==> src/rtl/sipo_deser_if.sv <==
// Parallel-side bundle of the LSB-first serial deserializer.
// The master modport is the deserializer; slave is the line driver / consumer.
interface sipo_deser_if #(
  parameter int unsigned WIDTH = 4
);
  logic             sin;
  logic             shift_en;
  logic             align;
  logic [WIDTH-1:0] dout;
  logic             dout_valid;
  logic             dout_ready;
  logic             busy;
  logic             overrun;
  logic             parity_err;

  modport master (
    input  sin,
    input  shift_en,
    input  align,
    input  dout_ready,
    output dout,
    output dout_valid,
    output busy,
    output overrun,
    output parity_err
  );

  modport slave (
    output sin,
    output shift_en,
    output align,
    output dout_ready,
    input  dout,
    input  dout_valid,
    input  busy,
    input  overrun,
    input  parity_err
  );
endinterface

==> src/rtl/sipo_deser.sv <==
// LSB-first serial-in/parallel-out deserializer with valid/ready hold register and
// sticky overrun. Define SIPO_PARITY_EN for a trailing even-parity bit per frame.
module sipo_deser #(
  parameter int unsigned WIDTH = 4
) (
  input  logic         clk,
  input  logic         rst_n,
  sipo_deser_if.master bus
);

  localparam int unsigned CW = $clog2(WIDTH + 1);
  localparam logic [CW-1:0] LAST = CW'(WIDTH - 1);

`ifdef SIPO_PARITY_EN
  // The whole data word must stay in the shifter until the parity sample.
  localparam int unsigned SW = WIDTH;
  typedef enum logic [1:0] {IDLE, SHIFT, PAR} state_e;
`else
  // The last data bit goes straight from sin into the word, so one bit less is stored.
  localparam int unsigned SW = WIDTH - 1;
  typedef enum logic [1:0] {IDLE, SHIFT} state_e;
`endif

  state_e           state_q;
  logic [SW-1:0]    shreg_q;
  logic [SW-1:0]    shreg_d;
  logic [CW-1:0]    cnt_q;
  logic [WIDTH-1:0] dout_q;
  logic             valid_q;
  logic             busy_q;
  logic             ovr_q;
  logic             sample;
  logic             consume;
  logic             complete_d;
  logic [WIDTH-1:0] word_d;
`ifdef SIPO_PARITY_EN
  logic             perr_q;
  logic             perr_d;
`endif

  assign sample  = bus.shift_en & ~bus.align;
  assign consume = valid_q & bus.dout_ready;
  assign shreg_d = SW'({bus.sin, shreg_q} >> 1);

  always_comb begin
    complete_d = 1'b0;
`ifdef SIPO_PARITY_EN
    word_d     = shreg_q;
    perr_d     = (^shreg_q) ^ bus.sin;
    if (sample && state_q == PAR) begin
      complete_d = 1'b1;
    end
`else
    word_d     = {bus.sin, shreg_q};
    if (sample && state_q == SHIFT && cnt_q == LAST) begin
      complete_d = 1'b1;
    end
`endif
  end

  always_ff @(posedge clk or negedge rst_n) begin
    if (!rst_n) begin
      state_q <= IDLE;
      shreg_q <= '0;
      cnt_q   <= '0;
      dout_q  <= '0;
      valid_q <= 1'b0;
      busy_q  <= 1'b0;
      ovr_q   <= 1'b0;
`ifdef SIPO_PARITY_EN
      perr_q  <= 1'b0;
`endif
    end else begin
      if (consume) begin
        valid_q <= 1'b0;
      end

      if (bus.align) begin
        state_q <= IDLE;
        cnt_q   <= '0;
        busy_q  <= 1'b0;
        ovr_q   <= 1'b0;
      end else if (bus.shift_en) begin
        shreg_q <= shreg_d;
        unique case (state_q)
          IDLE: begin
            state_q <= SHIFT;
            cnt_q   <= CW'(1);
            busy_q  <= 1'b1;
          end
          SHIFT: begin
            if (cnt_q == LAST) begin
`ifdef SIPO_PARITY_EN
              state_q <= PAR;
              cnt_q   <= cnt_q + CW'(1);
`else
              state_q <= IDLE;
              cnt_q   <= '0;
              busy_q  <= 1'b0;
`endif
            end else begin
              cnt_q <= cnt_q + CW'(1);
            end
          end
`ifdef SIPO_PARITY_EN
          PAR: begin
            state_q <= IDLE;
            cnt_q   <= '0;
            busy_q  <= 1'b0;
          end
`endif
          default: begin
            state_q <= IDLE;
            cnt_q   <= '0;
            busy_q  <= 1'b0;
          end
        endcase
      end

      // A completing word replaces a word being consumed at the same edge.
      if (complete_d) begin
        if (!valid_q || bus.dout_ready) begin
          dout_q  <= word_d;
          valid_q <= 1'b1;
`ifdef SIPO_PARITY_EN
          perr_q  <= perr_d;
`endif
        end else begin
          ovr_q <= 1'b1;
        end
      end
    end
  end

  assign bus.dout       = dout_q;
  assign bus.dout_valid = valid_q;
  assign bus.busy       = busy_q;
  assign bus.overrun    = ovr_q;
`ifdef SIPO_PARITY_EN
  assign bus.parity_err = perr_q;
`else
  assign bus.parity_err = 1'b0;
`endif

endmodule
==> src/flat_wrapper.sv <==
// flat-port wrapper written by rule: the top's interface ports become plain ports
module sipo_deser_flat 
#(
  parameter int unsigned WIDTH = 4
)
  (clk, rst_n, bus_sin, bus_shift_en, bus_align, bus_dout_ready, bus_dout, bus_dout_valid, bus_busy, bus_overrun, bus_parity_err);
  sipo_deser_if #(.WIDTH(WIDTH)) bus_i ();
  input  logic clk;
  input  logic rst_n;
  input wire logic [$bits(bus_i.sin)-1:0] bus_sin;
  input wire logic [$bits(bus_i.shift_en)-1:0] bus_shift_en;
  input wire logic [$bits(bus_i.align)-1:0] bus_align;
  input wire logic [$bits(bus_i.dout_ready)-1:0] bus_dout_ready;
  output wire logic [$bits(bus_i.dout)-1:0] bus_dout;
  output wire logic [$bits(bus_i.dout_valid)-1:0] bus_dout_valid;
  output wire logic [$bits(bus_i.busy)-1:0] bus_busy;
  output wire logic [$bits(bus_i.overrun)-1:0] bus_overrun;
  output wire logic [$bits(bus_i.parity_err)-1:0] bus_parity_err;
  assign bus_i.sin = bus_sin;
  assign bus_i.shift_en = bus_shift_en;
  assign bus_i.align = bus_align;
  assign bus_i.dout_ready = bus_dout_ready;
  assign bus_dout = bus_i.dout;
  assign bus_dout_valid = bus_i.dout_valid;
  assign bus_busy = bus_i.busy;
  assign bus_overrun = bus_i.overrun;
  assign bus_parity_err = bus_i.parity_err;
  sipo_deser #(.WIDTH(WIDTH)) u_core (.clk(clk), .rst_n(rst_n), .bus(bus_i));
endmodule
==> config.mk <==
export PLATFORM = ihp-sg13g2
export DESIGN_NAME = sipo_deser_flat
export DESIGN_NICKNAME = d
export VERILOG_FILES = /design/src/rtl/sipo_deser_if.sv /design/src/rtl/sipo_deser.sv /design/src/flat_wrapper.sv
export SDC_FILE = /design/constraint.sdc
export NUM_CORES = 1
export LEC_CHECK = 0
export BUFFER_PORTS_ARGS = -buffer_cell sg13g2_buf_2
export CORE_AREA = 20 20 83 86
export CTS_BUF_LIST = sg13g2_buf_2 sg13g2_buf_4 sg13g2_buf_8
export DETAILED_ROUTE_END_ITERATION = 10
export DIE_AREA = 0 0 103 106
export PLACE_DENSITY_LB_ADDON = 0.12
export SLEW_MARGIN = 20
export SYNTH_ARGS = -nofsm -noshare
export SYNTH_HDL_FRONTEND = slang
export SYNTH_SLANG_ARGS = --single-unit
==> constraint.sdc <==
create_clock -name clk -period 1.1 [get_ports clk]
set_clock_uncertainty 0.05 [all_clocks]
set_input_delay 0.11 -clock clk [delete_from_list [all_inputs] [get_ports clk]]
set_output_delay 0.11 -clock clk [all_outputs]
set_load 0.005 [all_outputs]
==> metrics.md, run 1 <==
| Metric | Value |
|---|---|
| Status | `complete, no violations` |
| Area share of the largest cell type after synthesis | `0.6235` |
| Synth area leader | `dfrbpq_1` |
| Core Region | `0.003774 mm²` |
| Crit path DAT | `0.98 ns` |
| GP Congestion | `0.5024` |
| Worst slew margin | `0.9227` |
| Routed len/inst | `25.01 µm` |
| Number of buffers created by CTS | `3` |
| Top post-synthesis cells by area | `dfrbpq_1 62%, mux2_1 12%, a21oi_1 3.6%, nand2_1 3.6%, nor2b_1 2.7%` |
| Largest net degree at the start of global routing | `8` |
| Hpwl dp | `1.300 mm` |
| Worst Setup Start Kind | `flip-flop` |
| Setup Buffers After CTS | `0` |
| First-pass GRT wire length | `2.714 mm` |
| Worst-Skew Late Latency | `0.17 ns` |
| Via-to-Cell Ratio | `5.701` |
| Post-Synthesis Cell Area | `0.001022 mm²` |
| Number of routed nets with antenna violations | `0` |
| Max capacitance violation total | `0` |
| Post-cts sizing count | `0` |
| Crit end category | `flip-flop` |
| Synth-to-layout area growth | `15.45%` |
| Max Root-Sink Buffers | `2` |
| RSZ-0062 raised after global routing | `false` |
| Final Max Tran Viols | `0` |
| Clk slew on worst S/H paths | `0.07 ns` |
| Number of cells after detailed placement | `63` |
| #FFs+latches synth | `13` |
| DRC | `0` |
| Post-CTS Hold Fix Bufs | `0` |
| Type of the worst setup path | `reg -> reg` |
| Yosys warnings | `1` |
| Maximum VDD drop | `0.003271 V` |
| CTS tree | `built` |
| Total track usage | `0.02428` |
| Mean area per synthesized cell | `20.85 µm²` |
| Total negative slack | `0 ns` |
| Most common cell after layout, fill and taps aside | `buf_2` |
| Setup violators final | `0` |
| Top delay family on crit path | `simple AND/OR/NAND/NOR gates` |
| PortBufs | `12` |
| H-tree depth | `1` |
| Crit share post-route | `0.8774` |
| Worst EP required | `1.11 ns` |
| Max incr delay on CP | `0.24 ns` |
| Most frequent cells in the layout | `16 x buf_2, 13 x dfrbpq_1, 7 x mux2_1, 5 x nand2_1, 4 x a21oi_1` |
| Total die area | `0.01092 mm²` |
| Final Critical Period | `0.9652 ns` |
| Root Driver | `buf_2` |
| Initial Util | `0.2707` |
| Synth cell types | `16` |
| Leak | `0.1635 µW` |
| DRT iter0 DRCs | `49` |
| Die height | `106 µm` |
| Antenna cells | `0` |
| Post-synthesis sequential area ratio | `0.6235` |
| PwrDens | `765.2 mW/mm²` |
| Final #Nets | `74` |
| Critical Path Fanout Max | `5` |
| Tightest Pin Transition | `0.1939 ns` |
| Count of buffer and inverter cells on the critical path | `0` |
| Vias in the first global route | `429` |
| Row count | `16` |
| Hold Path Class | `in -> reg` |
| Via count | `382` |
| Post-Synthesis Cells | `49` |
| Maximum clock rate | `1.036 GHz` |
| CTS sink cnt | `13` |
| CP Cell Sequence | `nand3b_1 -> nor3_2 -> mux2_1` |
| Slowest cell on the critical path | `dfrbpq_1` |
| Routed wire length | `1.676 mm` |
| Grt ovf | `0` |
| DIE WIDTH | `103 µm` |
| Max-fanout violation count | `0` |
| Finished Layout Cells | `67` |
| Layout cell share with drive strength beyond 1 | `0.2687` |
| Synth Net Count | `55` |
| Hold Vio Cnt, Final | `0` |
| # IOs | `14` |
| Tap cell count | `0` |
| Pre-Repair DR Iteration Count | `2` |
| Initial antenna violation count | `0` |
[per-layer routing]
| layer | GRT usage | routed length [µm] |
|---|---|---|
| Metal4 | 0 | 0 |
| Metal2 | 0.06023 | 873 |
| Metal5 | 0 | 0 |
| Metal3 | 0.03983 | 802 |
[cells in the mapped netlist, drive strengths merged]
| master | instances |
|---|---|
| nand3b | 2 |
| nor2 | 2 |
| a21oi | 4 |
| nand2 | 5 |
| tielo | 1 |
| and2 | 1 |
| inv | 2 |
| nand2b | 2 |
| dfrbpq | 13 |
| o21ai | 3 |
| nor3 | 1 |
| a22oi | 1 |
| nor2b | 3 |
| or2 | 1 |
| mux2 | 7 |
| buf | 1 |
[layout make-up]
type | instances | area, µm²
clock buffer | 3 | 27.22
clock inverter | 1 | 5.443
fill | 265 | 2595
inverter | 2 | 10.89
multi-input combinational | 32 | 359.3
sequential | 13 | 636.9
tie | 1 | 7.258
timing repair buffer | 15 | 132.5
[sequential cells by signal, summed over array words and instances (netlist names)]
register	count
u_core.state_q	1
u_core.shreg_q	3
u_core.cnt_q	3
u_core.bus.dout	4
u_core.bus.dout_valid	1
u_core.bus.overrun	1
[final timing paths]
path | depth (start not counted) | end | startpoint | slack (ns)
min | 2 | u_core.cnt_q[1]$_DFFE_PN0P_ | bus_align | 0.02
min in group asynchronous | 1 | u_core.cnt_q[0]$_DFFE_PN0P_ | rst_n | 0.13
min reg2reg | 2 | u_core.cnt_q[2]$_DFFE_PN0P_ | u_core.cnt_q[2]$_DFFE_PN0P_ | 0.23
max reg2reg | 3 | u_core.bus.dout[3]$_DFFE_PN0P_ | u_core.cnt_q[0]$_DFFE_PN0P_ | 0.13
max | 3 | u_core.bus.dout[3]$_DFFE_PN0P_ | u_core.cnt_q[0]$_DFFE_PN0P_ | 0.13
max in group asynchronous | 2 | u_core.bus.dout[2]$_DFFE_PN0P_ | rst_n | 0.68
[per-stage QoR]
step                hold WS (ns)  setup WS, ns    util  cell area, µm²  total power [µW]
global route            0.006127       0.03073  0.3125            1179             940.1
finish                   0.01700        0.1348  0.3125            1179             902.4
floorplan                 0.1127        0.2048       -            1022             733.7
detailed placement        0.2028        0.1355  0.3038            1147             764.7
CTS                      0.01103        0.1144  0.3125            1179             913.2
global placement          0.2040        0.1537  0.3038            1147             765.4
[cells by family (layout without fill, tap and decap cells)]
logic type / count (synthesis) / after routing / synth area share
simple gates: 17 / 17 / 0.1545
flops: 13 / 13 / 0.6235
compound gates: 8 / 8 / 0.07279
mux: 7 / 7 / 0.1243
buf+inv: 3 / 21 / 0.01776
other cells: 1 / 1 / 0.007105
[where the power goes]
part / switching (µW) / total [µW] / internal, µW
sequential: 14.3 / 692 / 678
clock: 94.5 / 152 / 57.6
combinational: 25.9 / 58.2 / 32.3
Power figures use the tool's default switching activity.
==> inputs of run 2 (changes only) <==
Settings changed: MAX_ROUTING_LAYER set to Metal4.
==> run 2 against run 1 <==
  * Worst hold slack barely moved
  * Sequential power barely moved
  * Sequential share of layout area did not move
  * Global-route usage rose by 0.98 points
  * Clock-buffer cell count did not move
  * Worst setup slack got worse by 0.0013 ns
  * Critical path type unchanged
  * Fmax fell by 0.13%
==> metrics.md, run 2 (same netlist as run 1, synthesis figures left out) <==
| Metric | Value |
|---|---|
| Via count | `390 (was 382)` |
| Setup violators final | `0 (unchanged)` |
| Max-fanout violation count | `0 (unchanged)` |
| Routed wire length | `1.685 mm (was 1.676 mm)` |
| Slowest cell on the critical path | `dfrbpq_1 (unchanged)` |
| Top delay family on crit path | `simple AND/OR/NAND/NOR gates (unchanged)` |
| Leak | `0.1635 µW (unchanged)` |
| Crit path DAT | `0.98 ns (about the same)` |
| Post-cts sizing count | `0 (unchanged)` |
| Vias in the first global route | `438 (was 429)` |
| Largest net degree at the start of global routing | `8 (unchanged)` |
| Grt ovf | `0 (unchanged)` |
| Total track usage | `0.03411 (was 0.02428)` |
| Worst-Skew Late Latency | `0.17 ns (about the same)` |
| Routed len/inst | `25.15 µm (was 25.01 µm)` |
| Number of routed nets with antenna violations | `0 (unchanged)` |
| Type of the worst setup path | `reg -> reg (unchanged)` |
| DRC | `0 (unchanged)` |
| Final Critical Period | `0.9664 ns (was 0.9652 ns)` |
| Die height | `106 µm (unchanged)` |
| Hpwl dp | `1.300 mm (unchanged)` |
| Row count | `16 (unchanged)` |
| Synth-to-layout area growth | `15.45% (unchanged)` |
| Most frequent cells in the layout | `16 x buf_2, 13 x dfrbpq_1, 7 x mux2_1, 5 x nand2_1, 4 x a21oi_1 (unchanged)` |
| Core Util, Final | `0.3125 (unchanged)` |
| Worst EP required | `1.11 ns (about the same)` |
| Number of buffers created by CTS | `3 (unchanged)` |
| Worst slew margin | `0.9228 (was 0.9227)` |
| Max reg flops | `4 (unchanged)` |
| CTS tree | `built (unchanged)` |
| Final #Nets | `74 (unchanged)` |
| Status | `complete, no violations (unchanged)` |
| Setup Buffers After CTS | `0 (unchanged)` |
| Final Max Tran Viols | `0 (unchanged)` |
| # IOs | `14 (unchanged)` |
| Maximum VDD drop | `0.003271 V (about the same)` |
| PwrDens | `765.3 mW/mm² (was 765.2 mW/mm²)` |
| Worst Setup Start Kind | `flip-flop (unchanged)` |
| Initial Util | `0.2707 (unchanged)` |
| Crit share post-route | `0.8786 (was 0.8774)` |
| Clk slew on worst S/H paths | `0.07 ns (about the same)` |
| DRT iter0 DRCs | `38 (was 49)` |
| Filler Cell Count | `265 (unchanged)` |
| Root Driver | `buf_2 (unchanged)` |
| Hold Path Class | `in -> reg (unchanged)` |
| Antenna cells | `0 (unchanged)` |
| Maximum clock rate | `1.035 GHz (was 1.036 GHz)` |
| Critical Path Fanout Max | `5 (unchanged)` |
| Max incr delay on CP | `0.24 ns (about the same)` |
| Tap cell count | `0 (unchanged)` |
| Count of buffer and inverter cells on the critical path | `0 (unchanged)` |
| Max capacitance violation total | `0 (unchanged)` |
| Most common cell after layout, fill and taps aside | `buf_2 (unchanged)` |
| CP Cell Sequence | `nand3b_1 -> nor3_2 -> mux2_1 (unchanged)` |
| Via-to-Cell Ratio | `5.821 (was 5.701)` |
| Core Region | `0.003774 mm² (unchanged)` |
| Total die area | `0.01092 mm² (unchanged)` |
| Tightest Pin Transition | `0.1935 ns (was 0.1939 ns)` |
| Post-CTS Hold Fix Bufs | `0 (unchanged)` |
| PortBufs | `12 (unchanged)` |
| Total negative slack | `0 ns (unchanged)` |
| Hold Vio Cnt, Final | `0 (unchanged)` |
| DIE WIDTH | `103 µm (unchanged)` |
| Crit end category | `flip-flop (unchanged)` |
| H-tree depth | `1 (unchanged)` |
| First-pass GRT wire length | `2.714 mm (unchanged)` |
| GP Congestion | `0.6200 (was 0.5024)` |
| Max Root-Sink Buffers | `2 (unchanged)` |
| Initial antenna violation count | `0 (unchanged)` |
| Layout cell share with drive strength beyond 1 | `0.2687 (unchanged)` |
| CTS sink cnt | `13 (unchanged)` |
| RSZ-0062 raised after global routing | `false (unchanged)` |
| Pre-Repair DR Iteration Count | `2 (unchanged)` |
## run 2: area by class of cell
class,instances,area (µm²),share of cell area
multi-input combinational,32,359.3,0.3046
timing repair buffer,15,132.5,0.1123
clock inverter,1,5.443,0.004615
tie,1,7.258,0.006154
clock buffer,3,27.22,0.02308
inverter,2,10.89,0.009231
sequential,13,636.9,0.5400
## run 2: layer usage
layer,part of all wire,wire length (µm),GRT usage
Metal2,0.51,867,0.06023
Metal3,0.48,817,0.03983
Metal5,0,0,-
Metal4,0,0,0
## run 2: power by group
part           internal [µW]  switching [µW]  total (µW)
Combinational           32.3            26.0        58.3
Clock                   57.6            94.5         152
Sequential               678            14.4         692
## run 2: worst register-to-register path, delay by kind of cell (launching register included)
family           cells  stage delay [ns]
and+or+nand+nor      2             0.37
DFF                  1             0.24
muxes                1             0.20
## run 2: worst paths after layout
kind | start | to | slack, ns | cells after the start
min in group asynchronous | rst_n | u_core.cnt_q[0]$_DFFE_PN0P_ | 0.13 | 1
setup / recovery | u_core.cnt_q[0]$_DFFE_PN0P_ | u_core.bus.dout[3]$_DFFE_PN0P_ | 0.13 | 3
hold / removal | bus_align | u_core.cnt_q[1]$_DFFE_PN0P_ | 0.02 | 2
hold reg to reg | u_core.cnt_q[2]$_DFFE_PN0P_ | u_core.cnt_q[2]$_DFFE_PN0P_ | 0.23 | 2
max in group asynchronous | rst_n | u_core.bus.dout[2]$_DFFE_PN0P_ | 0.68 | 2
setup reg to reg | u_core.cnt_q[0]$_DFFE_PN0P_ | u_core.bus.dout[3]$_DFFE_PN0P_ | 0.13 | 3
## run 2: stage by stage
stage	total power [µW]	hold WS [ns]	instance area, µm²	worst slack [ns]	instances
6_report	902.5	0.01659	1179	0.1336	67
3_5_place_dp	764.7	0.2028	1147	0.1355	63
3_3_place_gp	765.4	0.2040	1147	0.1537	63
5_1_grt	940.1	0.006127	1179	0.03073	67
4_1_cts	913.2	0.01103	1179	0.1144	67
2_1_floorplan	733.7	0.1127	1022	0.2048	49
==> inputs of run 3 (changes only) <==
Settings changed: GPL_TIMING_DRIVEN set to 0.
==> run 3 against run 2 <==
  * Routed wire length rose by 3.4%
  * Sequential cell count unchanged
  * Worst setup slack got worse by 0.018 ns
  * Worst hold slack got worse by 0.0028 ns
  * Fmax decreased by 1.8%
  * Register-to-register slack got worse by 0.02 ns
  * Final cell count increased by 1.5%
  * Clock-buffer cell count is the same
  * Critical path type unchanged
  * Critical endpoint is now u_core.bus.dout[0]$_DFFE_PN0P_
==> metrics.md, run 3 (same netlist as run 1, synthesis figures left out) <==
| Metric | Value |
|---|---|
| Filler Cell Count | `259 (was 265)` |
| RSZ-0062 raised after global routing | `false (unchanged)` |
| Hold Path Class | `in -> reg (unchanged)` |
| Final #Nets | `75 (was 74)` |
| Max Root-Sink Buffers | `2 (unchanged)` |
| Finished Layout Cells | `68 (was 67)` |
| Worst slew margin | `0.9044 (was 0.9228)` |
| CTS tree | `built (unchanged)` |
| PortBufs | `12 (unchanged)` |
| WL Metal2 | `892 µm (was 867 µm)` |
| Worst-Skew Late Latency | `0.17 ns (about the same)` |
| Top Usage Layer GRT | `Metal2 (unchanged)` |
| # IOs | `14 (unchanged)` |
| Multi-input gate area | `359.3 µm² (unchanged)` |
| Die height | `106 µm (unchanged)` |
| DRT iter0 DRCs | `26 (was 38)` |
| Maximum VDD drop | `0.001377 V (was 0.003271 V)` |
| Max-fanout violation count | `0 (unchanged)` |
| Routed wire length | `1.743 mm (was 1.685 mm)` |
| CTS sink cnt | `13 (unchanged)` |
| Layout cell share with drive strength beyond 1 | `0.2647 (was 0.2687)` |
| Metal4 WL | `0 µm (unchanged)` |
| Vias in the first global route | `445 (was 438)` |
| Crit end category | `flip-flop (unchanged)` |
| Grt ovf | `0 (unchanged)` |
| Most frequent cells in the layout | `15 x buf_2, 13 x dfrbpq_1, 7 x mux2_1, 5 x nand2_1, 4 x a21oi_1 (was 16 x buf_2, 13 x dfrbpq_1, 7 x mux2_1, 5 x nand2_1, 4 x a21oi_1)` |
| GP Congestion | `0.6208 (was 0.6200)` |
| Setup violators final | `0 (unchanged)` |
| Number of cells after detailed placement | `63 (unchanged)` |
| Routed len/inst | `25.63 µm (was 25.15 µm)` |
| Type of the worst setup path | `reg -> reg (unchanged)` |
| Antenna cells | `0 (unchanged)` |
| DIE WIDTH | `103 µm (unchanged)` |
| PwrDens | `752.3 mW/mm² (was 765.3 mW/mm²)` |
| Max capacitance violation total | `0 (unchanged)` |
| First-pass GRT wire length | `2.829 mm (was 2.714 mm)` |
| Reg area | `636.9 µm² (unchanged)` |
| Synth-to-layout area growth | `17.58% (was 15.45%)` |
| Clk slew on worst S/H paths | `0.08 ns (was 0.07 ns)` |
| Metal3 track utilization from global routing | `0.04444 (was 0.03983)` |
| Number of routed nets with antenna violations | `0 (unchanged)` |
| Total track usage | `0.03573 (was 0.03411)` |
| Metal3 wire len | `850 µm (was 817 µm)` |
| DRC | `0 (unchanged)` |
| Worst Setup Start Kind | `flip-flop (unchanged)` |
| Metal4 Use GR | `0 (unchanged)` |
| Row count | `16 (unchanged)` |
| Slowest cell on the critical path | `dfrbpq_1 (unchanged)` |
| Tightest Pin Transition | `0.2398 ns (was 0.1935 ns)` |
| Via-to-Cell Ratio | `5.721 (was 5.821)` |
| Status | `complete, no violations (unchanged)` |
| Max incr delay on CP | `0.28 ns (was 0.24 ns)` |
| Pre-Repair DR Iteration Count | `2 (unchanged)` |
| Largest net degree at the start of global routing | `9 (was 8)` |
| Via count | `389 (was 390)` |
| Tap cell count | `0 (unchanged)` |
| Final Max Tran Viols | `0 (unchanged)` |
| H-tree depth | `1 (unchanged)` |
| Core Region | `0.003774 mm² (unchanged)` |
| Count of buffer and inverter cells on the critical path | `1 (was 0)` |
| Max reg flops | `4 (unchanged)` |
| Total die area | `0.01092 mm² (unchanged)` |
| Crit path DAT | `1.00 ns (was 0.98 ns)` |
| Leak | `0.1639 µW (was 0.1635 µW)` |
| Top delay family on crit path | `flip-flops (was simple AND/OR/NAND/NOR gates)` |
| Hpwl dp | `1.357 mm (was 1.300 mm)` |
| Total negative slack | `0 ns (unchanged)` |
| Initial antenna violation count | `0 (unchanged)` |
| Post-CTS Hold Fix Bufs | `0 (unchanged)` |
| Critical Path Fanout Max | `8 (was 5)` |
| Crit share post-route | `0.8950 (was 0.8786)` |
| Maximum clock rate | `1.016 GHz (was 1.035 GHz)` |
| Hold Vio Cnt, Final | `0 (unchanged)` |
| Metal2 usage | `0.05931 (was 0.06023)` |
| Final Critical Period | `0.9845 ns (was 0.9664 ns)` |
| Number of buffers created by CTS | `3 (unchanged)` |
| Root Driver | `buf_2 (unchanged)` |
| Worst EP required | `1.11 ns (about the same)` |
| CP Cell Sequence | `nand3b_1 -> nor3_2 -> buf_8 -> mux2_1 (was nand3b_1 -> nor3_2 -> mux2_1)` |
| Most common cell after layout, fill and taps aside | `buf_2 (unchanged)` |
| Initial Util | `0.2707 (unchanged)` |
==> run 3: where the power goes <==
part | switching (µW) | total [µW] | internal [µW]
clock network | 96.1 | 154 | 57.7
registers | 17.5 | 695 | 677
logic | 23.0 | 54.9 | 31.9
total | 137 | 904 | 767
==> run 3: worst paths after layout <==
path / start / depth (start not counted) / slack [ns] / endpoint
min reg2reg: u_core.cnt_q[2]$_DFFE_PN0P_ / 2 / 0.24 / u_core.cnt_q[2]$_DFFE_PN0P_
max reg2reg: u_core.state_q[0]$_DFFE_PN0P_ / 4 / 0.12 / u_core.bus.dout[0]$_DFFE_PN0P_
min in group asynchronous: rst_n / 2 / 0.23 / u_core.shreg_q[1]$_DFFE_PN0P_
max: u_core.state_q[0]$_DFFE_PN0P_ / 4 / 0.12 / u_core.bus.dout[0]$_DFFE_PN0P_
min: bus_align / 2 / 0.01 / u_core.cnt_q[1]$_DFFE_PN0P_
max in group asynchronous: rst_n / 2 / 0.66 / u_core.bus.dout[1]$_DFFE_PN0P_
==> run 3: metrics by stage <==
stage	util	total power, µW	hold WS (ns)	setup WS (ns)	instance area, µm²
after floorplan	-	733.7	0.1127	0.2048	1022
after global placement	0.2995	762.8	0.2068	0.07296	1130
after global routing	0.3183	940.2	0.001828	0.04274	1201
final	0.3183	903.6	0.01379	0.1155	1201
after detailed placement	0.3034	765.3	0.2066	0.08261	1145
after CTS	0.3120	913.8	0.007296	0.05746	1178
==> run 3: final cells by class <==
class / instances / area share
Inverter: 2 / 0.009063
Tie cell: 1 / 0.006042
Timing Repair Buffer: 15 / 0.1224
Clock buffer: 3 / 0.02266
Sequential cell: 13 / 0.5302
Buffer: 1 / 0.006042
Clock inverter: 1 / 0.004532
Multi-Input combinational cell: 32 / 0.2991
==> run 3: metal layers <==
| metal | vias up | share of wire |
|---|---|---|
| Metal1 | 211 | - |
| Metal2 | 178 | 0.51 |
| Metal3 | 0 | 0.49 |
| Metal4 | 0 | 0 |
| Metal5 | - | 0 |
==> run 3: worst register-to-register path: cells and delay by family, from the launching register on <==
kind | cells | stage delay [ns]
buffers and inverters | 1 | 0.11
DFF | 1 | 0.28
muxes | 1 | 0.15
and+or+nand+nor | 2 | 0.28
==> run 3: what timing repair did <==
item,4_1_cts,5_1_grt
endpoints found under the setup margin,0,4
setup buffers,0,1
gates resized for setup,0,0
